### config.mk
export PLATFORM = asap7
export DESIGN_NAME = pipeline_controller
export DESIGN_NICKNAME = d
export VERILOG_FILES = /design/src/rtl/pipeline_controller_pkg.sv /design/src/rtl/sat_counter.sv /design/src/rtl/pipeline_controller.sv
export SDC_FILE = /design/constraint.sdc
export NUM_CORES = 1
export LEC_CHECK = 0
export ABC_AREA = 1
export ABC_CLOCK_PERIOD_IN_PS = 760
export BUFFER_PORTS_ARGS = -buffer_cell BUFx4_ASAP7_75t_R
export CAP_MARGIN = 10
export CORE_MARGIN = 2
export CORE_UTILIZATION = 35
export CORNER = TC
export DETAILED_ROUTE_END_ITERATION = 10
export GPL_ROUTABILITY_DRIVEN = 1
export PLACE_DENSITY = 0.65
export SYNTH_ARGS = -nofsm -noshare
export SYNTH_HDL_FRONTEND = slang
export SYNTH_SLANG_ARGS = --single-unit
### constraint.sdc
# times in ps, capacitances in fF
create_clock -name clk -period 760 [get_ports clk]
set_input_delay 38 -clock clk [delete_from_list [all_inputs] [get_ports clk]]
set_output_delay 38 -clock clk [all_outputs]
set_load 2 [all_outputs]
### src/rtl/pipeline_controller_pkg.sv
`default_nettype none
// +----------------------------------------------------------------------+
// | pkg_defines                                                          |
// | Shared types and constants for the pipeline control block.           |
// | Rev 1.0                                                              |
// +----------------------------------------------------------------------+
package pkg_defines;

  typedef enum logic [1:0] {
    RUN   = 2'd0,
    STALL = 2'd1,
    FLUSH = 2'd2,
    ERROR = 2'd3
  } ctrl_state_t;

  localparam int unsigned c_flush_cycles_default = 2;
  // Wide enough for FLUSH_CYCLES-1 over the whole legal range 1..15.
  localparam int unsigned c_flush_cnt_width      = 4;

endpackage
`default_nettype wire

### src/rtl/sat_counter.sv
`default_nettype none
// +----------------------------------------------------------------------+
// | sat_counter                                                          |
// | Up-counter that sticks at its all-ones value instead of wrapping.    |
// | Rev 1.0                                                              |
// +----------------------------------------------------------------------+
module sat_counter #(
  parameter int unsigned WIDTH = 16
) (
  input  logic             clk,
  input  logic             reset,
  input  logic             i_inc,
  output logic [WIDTH-1:0] o_value
);

  logic [WIDTH-1:0] r_value;

  always_ff @(posedge clk or posedge reset) begin
    if (reset) begin
      r_value <= '0;
    end else if (i_inc && (r_value != {WIDTH{1'b1}})) begin
      r_value <= r_value + 1'b1;
    end
  end

  assign o_value = r_value;

endmodule
`default_nettype wire

### src/rtl/pipeline_controller.sv
`default_nettype none
// +----------------------------------------------------------------------+
// | pipeline_controller                                                  |
// | Halt/flush/error sequencing for the instruction-processor front end. |
// | Rev 1.0                                                              |
// +----------------------------------------------------------------------+
module pipeline_controller
  import pkg_defines::*;
#(
  parameter int unsigned FLUSH_CYCLES = c_flush_cycles_default,
  parameter int unsigned CNT_WIDTH    = 16
) (
  input  logic                 clk,
  input  logic                 reset,
  input  logic                 i_jmp_write,
  input  logic [1:0]           i_cache_hit,
  input  logic                 i_no_ren,
  input  logic                 i_full,
  input  logic                 i_panic,
  output logic                 o_ld_halt,
  output logic [1:0]           o_dec_halt,
  output logic                 o_ren_halt,
  output logic                 o_flush,
  output logic                 o_error,
  output logic [CNT_WIDTH-1:0] o_stall_cycles
);

  localparam logic [c_flush_cnt_width-1:0] c_flush_load =
    c_flush_cnt_width'(FLUSH_CYCLES - 1);

  ctrl_state_t                  r_state;
  ctrl_state_t                  w_next_state;
  logic [c_flush_cnt_width-1:0] r_flush_cnt;
  logic [c_flush_cnt_width-1:0] w_next_cnt;
  logic                         r_halt;
  logic                         r_flush;
  logic                         r_error;
  logic                         w_stall_req;
  logic                         w_run;

  assign w_stall_req = i_no_ren | i_full;

  // A stall request never cuts a flush window short; it is only honoured
  // once the counter has run out.
  always_comb begin
    w_next_state = r_state;
    w_next_cnt   = r_flush_cnt;
    if (r_state != ERROR) begin
      if (i_panic) begin
        w_next_state = ERROR;
        w_next_cnt   = '0;
      end else if (i_jmp_write) begin
        w_next_state = FLUSH;
        w_next_cnt   = c_flush_load;
      end else if ((r_state == FLUSH) && (r_flush_cnt != '0)) begin
        w_next_cnt   = r_flush_cnt - 1'b1;
      end else begin
        w_next_state = w_stall_req ? STALL : RUN;
      end
    end
  end

  // Outputs are registered from the next state so they always match r_state.
  always_ff @(posedge clk or posedge reset) begin
    if (reset) begin
      r_state     <= RUN;
      r_flush_cnt <= '0;
      r_halt      <= 1'b0;
      r_flush     <= 1'b0;
      r_error     <= 1'b0;
    end else begin
      r_state     <= w_next_state;
      r_flush_cnt <= w_next_cnt;
      r_halt      <= (w_next_state != RUN);
      r_flush     <= (w_next_state == FLUSH);
      r_error     <= (w_next_state == ERROR);
    end
  end

  assign w_run      = (r_state == RUN);
  assign o_ld_halt  = r_halt;
  assign o_ren_halt = r_halt;
  assign o_flush    = r_flush;
  assign o_error    = r_error;
  assign o_dec_halt = {2{r_halt}} | ({2{w_run}} & ~i_cache_hit);

  sat_counter #(
    .WIDTH (CNT_WIDTH)
  ) u_stall_counter (
    .clk     (clk),
    .reset   (reset),
    .i_inc   (r_state == STALL),
    .o_value (o_stall_cycles)
  );

endmodule
`default_nettype wire
# After elaboration in Yosys (flattened, before gate mapping)
# Cells that the tools add are included.
# word_totals
in_bits	8
word_cells	33
reg_bits	25
out_inout_bits	22
# classes
reduce_logical	7
n_eq_ne	6
addsub	2
bitwise_logic	4
n_mux	8
# op_table
op	count
adder 16 x 1 -> 16 bit (second input constant)	1
!= test 16 bit (second input constant)	1
two-way mux 4 bit	3
two-way mux 2 bit	4
equality test 2 bit (second input constant)	3
nonzero test 4 bit	1
subtractor 4 x 1 -> 4 bit (second input constant)	1
nonzero test 3 bit	1
AND 2 bit	1
equality test 2 x 1 -> 1 bit (second input constant)	1
logical AND 1 bit	2
logical NOT 2 bit	1
!= test 2 bit (second input constant)	1
NOT 2 bit	1
OR 2 bit	1
AND reduction 2 bit	1
nonzero test 2 bit	1
two-way mux 1 bit	1
OR 1 bit	1

# Depth between registers and ports, before layout
# Gate-level depths: netlist of the first run.
# logic_depth
word_depth	7
mapped_depth	8
ltp_nobuf	7

# Hierarchy
# A second synthesis of the first run with hierarchy kept.
# unflattened
hier_cells	189
hier_area_um2	25.675
# by_module_without_submodules
module	n_inst	cells_each	area_each_um2	seq_area_each_um2
sat_counter	1	123	17.029	6.065
pipeline_controller	1	66	8.646	3.412

# Worst setup path after synthesis of the first run
# Ideal clock, no wire load.
# synth_path
path_kind	register -> register
startpoint	register u_stall_counter.r_value[1] (netlist: u_stall_counter.o_value[1])
endpoint	register u_stall_counter.r_value[10] (netlist: u_stall_counter.o_value[10])
arrival_ps	258.0
period_less_slack_ps	286.2
setup_time_ps	28.1
required_time_ps	731.9
path_buffers	1
setup_slack_ps	473.8
stages_incl_launch_ff	8
path_cell_list	DFFASRHQNx1 > NOR2x2 > NAND2x2 > NOR2x2 > AOI21x1 > BUFx6f > OAI21x1 > OAI21x1
# synth_via
elab_chain_cells	2
word_cells_on_any_way	3
classes_between	1 x add/sub; 1 x eq/ne; 1 x reduce/logical
# synth_lines
item	line	source
start, declared	sat_counter.sv:16	logic [WIDTH-1:0] r_value;
start signal, assigned	sat_counter.sv:22	r_value <= r_value + 1'b1;
parallel branches: the longest is 2 deep, another holds adder 16 x 1 -> 16 bit	-	
# Parallel ways; which one is timed is not known.
# A chain may end at the register's enable or synchronous reset.

# Worst setup path in the final report of the first run
# Same ends and word-level chain as after synthesis.

==> results of run 1 <==
## routing by layer
layer / track usage / routed length (um) / up-vias
M1: - / - / 606
M5: 0.0101 / 13 / 0
M3: 0.0676 / 189 / 59
M2: 0.0759 / 169 / 784
M4: 0.0168 / 37 / 16
M7: 0 / 0 / -
M6: 0 / 0 / 0
## where the power goes
| group | switching [mW] | internal (mW) | leakage (nW) |
|---|---|---|---|
| clock network | 0.0119 | 0.00540 | 0.273 |
| logic | 0.00680 | 0.00593 | 17.8 |
| registers | 0.00298 | 0.0275 | 3.85 |
## worst reg2reg max path, delay by kind of cell, from the launching register on
family	cells	stage delay, ps
compound gates	3	138
flops	1	86
simple gates	3	84
## cell usage after synthesis
cell type,number,share of area
INVx1,31,0.059
NOR2x1,27,0.10
DFFASRHQNx1,25,0.41
NAND2x1,23,0.087
OAI21x1,14,0.071
XOR2x2,8,0.056
AOI21x1,7,0.035
AND2x2,6,0.023
NAND3x1,5,0.035
AO21x1,4,0.015
NOR3x1,4,0.028
AND3x1,2,0.0076
NOR2x2,2,0.013
OA21x2,2,0.0088
OAI22x1,2,0.013
OR3x1,2,0.0076
BUFx2,1,0.0032
BUFx3,1,0.0038
BUFx6f,1,0.0063
NAND2x2,1,0.0063
OR2x2,1,0.0038
OR4x1,1,0.0044
TIEHIx1,1,0.0019
## state kept, by name, summed over array words and instances (netlist names)
register	count
o_ld_halt	1
o_error	1
u_stall_counter.o_value	16
r_flush_cnt	4
r_state	2
o_flush	1
## worst max-delay path by stage
stage                                                    to                                    from  slack (ps)
global route        u_stall_counter.o_value[10]$_DFFE_PP0P_  u_stall_counter.o_value[1]$_DFFE_PP0P_         424
floorplan           u_stall_counter.o_value[10]$_DFFE_PP0P_  u_stall_counter.o_value[1]$_DFFE_PP0P_         474
detailed placement  u_stall_counter.o_value[10]$_DFFE_PP0P_  u_stall_counter.o_value[1]$_DFFE_PP0P_         439
finish              u_stall_counter.o_value[10]$_DFFE_PP0P_  u_stall_counter.o_value[1]$_DFFE_PP0P_         436
global placement    u_stall_counter.o_value[10]$_DFFE_PP0P_  u_stall_counter.o_value[1]$_DFFE_PP0P_         443
CTS                 u_stall_counter.o_value[10]$_DFFE_PP0P_  u_stall_counter.o_value[1]$_DFFE_PP0P_         436
## cell families (layout without fill, tap and decap cells)
| logic type | after synthesis | in the layout | synth area share |
|---|---|---|---|
| and+or+nand+nor | 74 | 74 | 0.317 |
| buffers and inverters | 34 | 64 | 0.0720 |
| DFF | 25 | 25 | 0.411 |
| AOI/OAI and AO/OA | 29 | 29 | 0.143 |
| xor gates and xnor gates | 8 | 8 | 0.0556 |
| other | 1 | 25 | 0.00190 |
## layout make-up
cell class	instances	area (um2)
well taps	58	1.69
fillers	334	34.2
tie cells	25	1.09
flip-flops and latches	25	9.48
multi-input cells	111	11.9
repair buffers	29	2.96
clock buffers	4	0.292
inverters	31	1.36
==> metrics.md, run 1 <==
| Metric | Value |
|---|---|
| Outcome | completed |
| Post-CTS Resized | 0 |
| Worst Path Required | just under 800 ps |
| Average size of a mapped cell | around 0.13 um2 |
| Gpl congestion | 0.549 |
| Final worst slack | 436 ps |
| DRT Wirelength | 410 um |
| Measured slew at the worst slew-check pin | roughly 210 ps |
| CTS hold repair buffers | 0 |
| DR vias | about 1500 |
| CTS root buf | BUFx2 |
| CP Buf/Inv Count | 0 |
| Buffers on Ports | 29 |
| Synth Warn # | 1 |
| Util after Layout | 0.457 |
| Largest delay contributor family on the critical path | compound AO/OA/AOI/OAI gates |
| Area growth, synth to finish | 24.6% |
| Final setup TNS | 0 ps |
| Min Hold Slack | roughly 7.3 ps |
| Fmax | roughly 3000 MHz |
| Count of state elements after synthesis | 25 |
| Nets | around 230 |
| Relative max-transition margin | 0.334 |
| Via count of the first global-routing pass | 1382 |
| # Post-CTS Setup Buffers | 0 |
| CTS tree | done |
| Most common cell after layout, fill and taps aside | INVx1 |
| Maximum vdd drop | between 0.0005 and 0.0006 V |
| Hold wc startpoint | i_jmp_write |
| # setup viols final | 0 |
| Height of the die | between 10 and 15 um |
| Core area | 63.0 um2 |
| Final Hold Fails | 0 |
| # rows | 29 |
| Starting Density | 0.366 |
| Reg2reg end | u_stall_counter.o_value[10]$_DFFE_PP0P_ |
| WL/cell | 1.45 um |
| Worst hold path class | input pin to register |
| RSZ-0062 raised after global routing | no |
| H-tree depth | 1 |
| Fin area | approximately 29 um2 |
| CP max stage delay | 87 ps |
| Gate Count Post-Synth | about 170 |
| Placed insts | 279 |
| Slowest cell on crit path | AOI21x1 |
| DIE WIDTH | approximately 12 um |
| Fraction of layout cells with a size suffix above 1 | 0.236 |
| FF-to-FF setup slack | between 400 and 500 ps |
| Cell Pwr Density | approximately 2100 mW/mm2 |
| Reg clk slew, reported paths | between 40 and 50 ps |
| Die area | 147 um2 |
| Io pins | 30 |
| # diodes | 0 |
| Vias per std cell | 5.18 |
| CP Launch Type | register |
| Dpl hpwl | 328 um |
| # clock sinks | 25 |
| Crit share post-route | 0.426 |
| Final routed DRC violation total | 0 |
| Largest net degree at the start of global routing | 26 |
| CTS Buf Count | 3 |
| Routed Antenna Nets | 0 |
| Total Power | 0.0605 mW |
| Worst slack, placed | 439 ps |
| Arr. time, crit path | 359 ps |
| Max Clock Skew | just under 6 ps |
| DRT iter0 DRCs | between 40 and 50 |
| TritonRoute pass-1 iters | 3 |
| DP Area | between 20 and 30 um2 |
| Leak Pwr | 21.9 nW |
| MaxCap Viol Count | 0 |
| Seq/Total Area, Yosys | 0.411 |
| Hold Crit Depth | 3 |
| Fin cells | 283 |
| CP max FO | 17 |
| Most frequent cells in the layout | INVx1 (31), BUFx4 (29), NOR2x1 (27) |
| R2R cell count | 6 |
| GRT overflow | 0 |
| Crit path kind | register to register |
| WHS Endpoint | r_flush_cnt[0]$_DFFE_PP0P_ |
| Worst skew pair latency | 51 ps |
| Netlist cell types | 23 |
| Fin. max-slew vios | 0 |
| Clock Tree Buf Depth | 2 |
| Critical path, cell by cell | NOR2x2, NAND2x2, NOR2x2, AOI21x1, OAI21x1, OAI21x1 |
| Worst path depth | 6 |
| First-pass GRT wire length | ~680 um |
| GRT Resource Usage Total | 0.0350 |
| Crit end category | register |
| Worst r2r src | u_stall_counter.o_value[1]$_DFFE_PP0P_ |
| Fin crit period | 324 ps |
| Mapped Area | around 23 um2 |
No activity file was read; power rests on OpenSTA's default activity.
==> inputs of run 2 (changes only) <==
ABC_CLOCK_PERIOD_IN_PS = 310   (was 760)
clock period = 310 ps   (was 760 ps; I/O delays follow)
==> metrics.md, run 2 (same netlist as run 1, synthesis figures left out) <==
| Metric | Value |
|---|---|
| Outcome | completed |
| Final worst slack | 27.8 ps (-408 ps) |
| Gpl congestion | 0.556 (+1.2%) |
| # setup viols final | 0 (unchanged) |
| Worst hold path class | input pin to register |
| Post-CTS Resized | 0 (unchanged) |
| Starting Density | 0.366 (unchanged) |
| Largest net degree at the start of global routing | 26 (unchanged) |
| Die area | 147 um2 (unchanged) |
| Cell Pwr Density | 5060 mW/mm2 (+140%) |
| DP Area | 29.0 um2 (+1.8%) |
| # diodes | 0 (unchanged) |
| Buffers on Ports | 29 (unchanged) |
| Fin. max-slew vios | 0 (unchanged) |
| Final setup TNS | 0 ps (unchanged) |
| # clock sinks | 25 (unchanged) |
| Leak Pwr | 23.4 nW (+6.7%) |
| DRT Wirelength | 405 um (-1.2%) |
| First-pass GRT wire length | 690 um (+1.3%) |
| DR vias | 1521 (+3.8%) |
| Final Hold Fails | 0 (unchanged) |
| CTS Buf Count | 3 (unchanged) |
| H-tree depth | 1 (unchanged) |
| Util after Layout | 0.469 (+0.0120) |
| CTS root buf | BUFx2 |
| Maximum vdd drop | 0.00156 V (+190%) |
| Core area | 63.0 um2 (unchanged) |
| Via count of the first global-routing pass | 1415 (+2.4%) |
| DRT iter0 DRCs | 31 (-26%) |
| Relative max-transition margin | 0.338 (+0.00409) |
| Crit share post-route | 0.910 (+0.484) |
| Crit end category | register |
| Fillers | 365 (+9.3%) |
| MaxCap Viol Count | 0 (unchanged) |
| Crit path kind | register to register |
| TritonRoute pass-1 iters | 2 (-1) |
| CTS tree | done |
| Dpl hpwl | 335 um (+2.3%) |
| Placed insts | 285 (+2.2%) |
| Routed Antenna Nets | 0 (unchanged) |
| Reg clk slew, reported paths | 45 ps (about the same) |
| Fin crit period | 282 ps (-41.8 ps) |
| Fin area | 29.5 um2 (+2.6%) |
| Height of the die | 12.1 um (unchanged) |
| Most common cell after layout, fill and taps aside | INVx1 |
| WL/cell | 1.39 um (-4.3%) |
| GRT Resource Usage Total | 0.0352 (+0.000181) |
| Worst slack, placed | 29.7 ps (-410 ps) |
| Fin cells | 292 (+3.2%) |
| RSZ-0062 raised after global routing | no |
| Io pins | 30 (unchanged) |
| Max Clock Skew | 5.87 ps (-0.0640 ps) |
| GRT overflow | 0 (unchanged) |
| Most frequent cells in the layout | INVx1 (31), BUFx4 (29), NOR2x1 (27) |
| Measured slew at the worst slew-check pin | 212 ps (-1.31 ps) |
| Arr. time, crit path | 319 ps (-40 ps) |
| CP Launch Type | register |
| Fraction of layout cells with a size suffix above 1 | 0.265 (+0.0294) |
| DIE WIDTH | 12.1 um (unchanged) |
| Worst Path Required | 347 ps (-448 ps) |
| Nets | 243 (+3.8%) |
| # rows | 29 (unchanged) |
| CP max FO | 11 (-6) |
| Max reg flops | 16 (unchanged) |
| Final routed DRC violation total | 0 (unchanged) |
| Vias per std cell | 5.21 (+0.62%) |
| Worst skew pair latency | 52 ps (about the same) |
| Area growth, synth to finish | 27.9% |
| Clock Tree Buf Depth | 2 (unchanged) |
| Fmax | 3540 MHz (+15%) |
==> run 2: final timing paths <==
kind,startpoint,end,slack [ps],cells past startpoint
hold reg to reg,r_flush_cnt[1]$_DFFE_PP0P_,r_flush_cnt[1]$_DFFE_PP0P_,55,1
min in group asynchronous,reset,u_stall_counter.o_value[11]$_DFFE_PP0P_,19,2
setup reg to reg,u_stall_counter.o_value[10]$_DFFE_PP0P_,u_stall_counter.o_value[11]$_DFFE_PP0P_,28,6
max in group asynchronous,reset,u_stall_counter.o_value[0]$_DFFE_PP0P_,256,2
setup / recovery,u_stall_counter.o_value[10]$_DFFE_PP0P_,u_stall_counter.o_value[11]$_DFFE_PP0P_,28,6
hold / removal,i_panic,o_error$_DFF_PP0_,7,4
==> run 2: cell type report <==
cell class / instances / area, um2 / area share
Clock buffer: 3 / 0.219 / 0.00741
Clock inverter: 1 / 0.0875 / 0.00296
Inverter: 31 / 1.36 / 0.0459
Multi-Input combinational cell: 111 / 11.9 / 0.403
Sequential cell: 25 / 9.48 / 0.321
Tap cell: 58 / 1.69 / 0.0573
Tie cell: 25 / 1.09 / 0.0370
Timing Repair Buffer: 38 / 3.70 / 0.125
==> run 2: timing repair <==
item                                   in CTS  in global routing
endpoints found under the hold margin       2                  0
hold buffers                                3                  0
setup endpoints to repair                   0                  0
setup buffers                               0                  0
==> run 2: stage by stage <==
step	power [mW]	hold WS (ps)
3_5_place_dp	0.109	47.6
3_3_place_gp	0.108	47.3
4_1_cts	0.151	4.74
2_1_floorplan	0.101	20.6
5_1_grt	0.157	3.94
6_report	0.150	7.01
==> run 2: metal layers <==
metal | global-route usage | vias up | wire length (um)
M7 | 0 | - | 0
M6 | 0 | 0 | 0
M5 | 0.00603 | 0 | 8
M4 | 0.0190 | 13 | 35
M3 | 0.0682 | 50 | 197
M2 | 0.0778 | 834 | 163
M1 | - | 624 | -
==> run 2: power by group <==
group | switching [mW] | internal, mW | total [mW]
Combinational | 0.0168 | 0.0150 | 0.0319
Sequential | 0.00731 | 0.0673 | 0.0747
Clock | 0.0312 | 0.0117 | 0.0430
Total | 0.0554 | 0.0941 | 0.150
==> run 2: worst max-delay path: stages (launching register included) <==
cell and delay (ps):
DFFASRHQNx1 85, NOR2x1 36, AND2x2 31, NAND2x1 13
OAI21x1 59, NOR2x1 28, NOR2x1 15
==> inputs of run 3 (changes only) <==
HOLD_SLACK_MARGIN = 12.0   (was not set)
==> metrics.md, run 3 (same netlist as run 1, synthesis figures left out) <==
| Metric | Value |
|---|---|
| Worst skew pair latency | 52 ps (about the same) |
| Vias per std cell | 5.21 (about the same) |
| Maximum vdd drop | 0.00157 V (+1.1%) |
| Fin cells | 296 (+1.4%) |
| TritonRoute pass-1 iters | 2 (unchanged) |
| Crit end category | register |
| # diodes | 0 (unchanged) |
| CP Launch Type | register |
| RSZ-0062 raised after global routing | no |
| Most common cell after layout, fill and taps aside | INVx1 |
| Largest net degree at the start of global routing | 26 (unchanged) |
| H-tree depth | 1 (unchanged) |
| Measured slew at the worst slew-check pin | 212 ps (-0.0993 ps) |
| Via count of the first global-routing pass | 1441 (+1.8%) |
| Crit path kind | register to register |
| Routed Antenna Nets | 0 (unchanged) |
| Post-CTS Resized | 0 (unchanged) |
| Multi-input gate area | 11.9 um2 (unchanged) |
| Max reg flops | 16 (unchanged) |
| CTS Buf Count | 3 (unchanged) |
| Worst Path Required | 347 ps (about the same) |
| DR vias | 1542 (+1.4%) |
| Fin area | 29.8 um2 (+0.99%) |
| Max Clock Skew | 5.78 ps (-0.0852 ps) |
| CTS root buf | BUFx2 |
| DIE WIDTH | 12.1 um (unchanged) |
| Outcome | completed |
| # setup viols final | 0 (unchanged) |
| Io pins | 30 (unchanged) |
| Fmax | 3540 MHz (-0.11%) |
| Die area | 147 um2 (unchanged) |
| Placed insts | 285 (unchanged) |
| Leak Pwr | 23.7 nW (+1.5%) |
| Nets | 247 (+1.6%) |
| Starting Density | 0.366 (unchanged) |
| Worst hold path class | input pin to register |
| Crit share post-route | 0.911 (+0.000993) |
| # rows | 29 (unchanged) |
| Fin crit period | 282 ps (+0.308 ps) |
| Dpl hpwl | 335 um (unchanged) |
| Total Power | 0.152 mW (+1.6%) |
| Top Layer Used | M5 |
| # Post-CTS Setup Buffers | 0 (unchanged) |
| Buffers on Ports | 29 (unchanged) |
| M2 WL | 166 um (+1.8%) |
| DRT iter0 DRCs | 31 (unchanged) |
| CP max FO | 11 (unchanged) |
| Gpl congestion | 0.556 (unchanged) |
| Cell Pwr Density | 5090 mW/mm2 (+0.60%) |
| Area growth, synth to finish | 29.2% |
| Fillers | 363 (-0.55%) |
| GRT Resource Usage Total | 0.0356 (+0.000466) |
| CTS hold repair buffers | 7 (+4) |
| Arr. time, crit path | 319 ps (about the same) |
| Height of the die | 12.1 um (unchanged) |
| Register Area | 9.48 um2 (unchanged) |
| GRT overflow | 0 (unchanged) |
| WL/cell | 1.40 um (+0.60%) |
| # clock sinks | 25 (unchanged) |
| Final Hold Fails | 0 (unchanged) |
| CTS tree | done |
| First-pass GRT wire length | 699 um (+1.3%) |
| WL M4 | 34 um (-2.9%) |
| Final routed DRC violation total | 0 (unchanged) |
| Fraction of layout cells with a size suffix above 1 | 0.277 (+0.0124) |
| M3 WL post-DR | 204 um (+3.6%) |
| DRT Wirelength | 413 um (+2.0%) |
| DP Area | 29.0 um2 (unchanged) |
| Final setup TNS | 0 ps (unchanged) |
| Fin. max-slew vios | 0 (unchanged) |
| Relative max-transition margin | 0.338 (about the same) |
| MaxCap Viol Count | 0 (unchanged) |
| Min Hold Slack | 15.3 ps (+8.34 ps) |
| Reg clk slew, reported paths | 45 ps (about the same) |
| Most frequent cells in the layout | INVx1 (31), BUFx4 (29), NOR2x1 (27) |
| Clock Tree Buf Depth | 2 (unchanged) |
| Core area | 63.0 um2 (unchanged) |
[run 3: through the flow]
step	setup WS, ps	utilization
2_1_floorplan	23.8	-
3_3_place_gp	31.1	0.460
3_5_place_dp	29.7	0.460
4_1_cts	25.2	0.473
5_1_grt	13.6	0.473
6_report	27.5	0.473
[run 3: power breakdown]
part | switching (mW) | internal, mW | total (mW)
Clock | 0.0314 | 0.0117 | 0.0431
Combinational | 0.0175 | 0.0166 | 0.0341
Sequential | 0.00732 | 0.0674 | 0.0747
[run 3: cell type report]
cell class,count,share of cell area
Multi-Input combinational cell,111,0.399
Inverter,31,0.0455
Tap cell,58,0.0567
Clock buffer,3,0.00733
Clock inverter,1,0.00293
Tie cell,25,0.0367
Sequential cell,25,0.318
Timing Repair Buffer,42,0.134
[run 3: final timing paths]
check	slack, ps	startpoint	cells after the start	to
max in group asynchronous	257	reset	2	u_stall_counter.o_value[0]$_DFFE_PP0P_
worst min-delay path	15	i_full	3	o_ld_halt$_DFF_PP0_
worst max-delay path	28	u_stall_counter.o_value[10]$_DFFE_PP0P_	6	u_stall_counter.o_value[11]$_DFFE_PP0P_
min in group asynchronous	19	reset	2	u_stall_counter.o_value[11]$_DFFE_PP0P_
worst max register to register	28	u_stall_counter.o_value[10]$_DFFE_PP0P_	6	u_stall_counter.o_value[11]$_DFFE_PP0P_
worst min register to register	55	r_flush_cnt[1]$_DFFE_PP0P_	1	r_flush_cnt[1]$_DFFE_PP0P_
[run 3: worst max-delay path: stages (launching register included)]
cell and delay, ps:
DFFASRHQNx1 85, NOR2x1 36, AND2x2 31, NAND2x1 13, OAI21x1 59, NOR2x1 28
NOR2x1 15
[run 3: per-layer routing]
layer  global-route usage  vias to the layer above
M7                      0                        -
M6                      0                        0
M5                0.00603                        0
M4                 0.0192                       13
M3                 0.0705                       47
M2                 0.0773                      850
M1                      -                      632
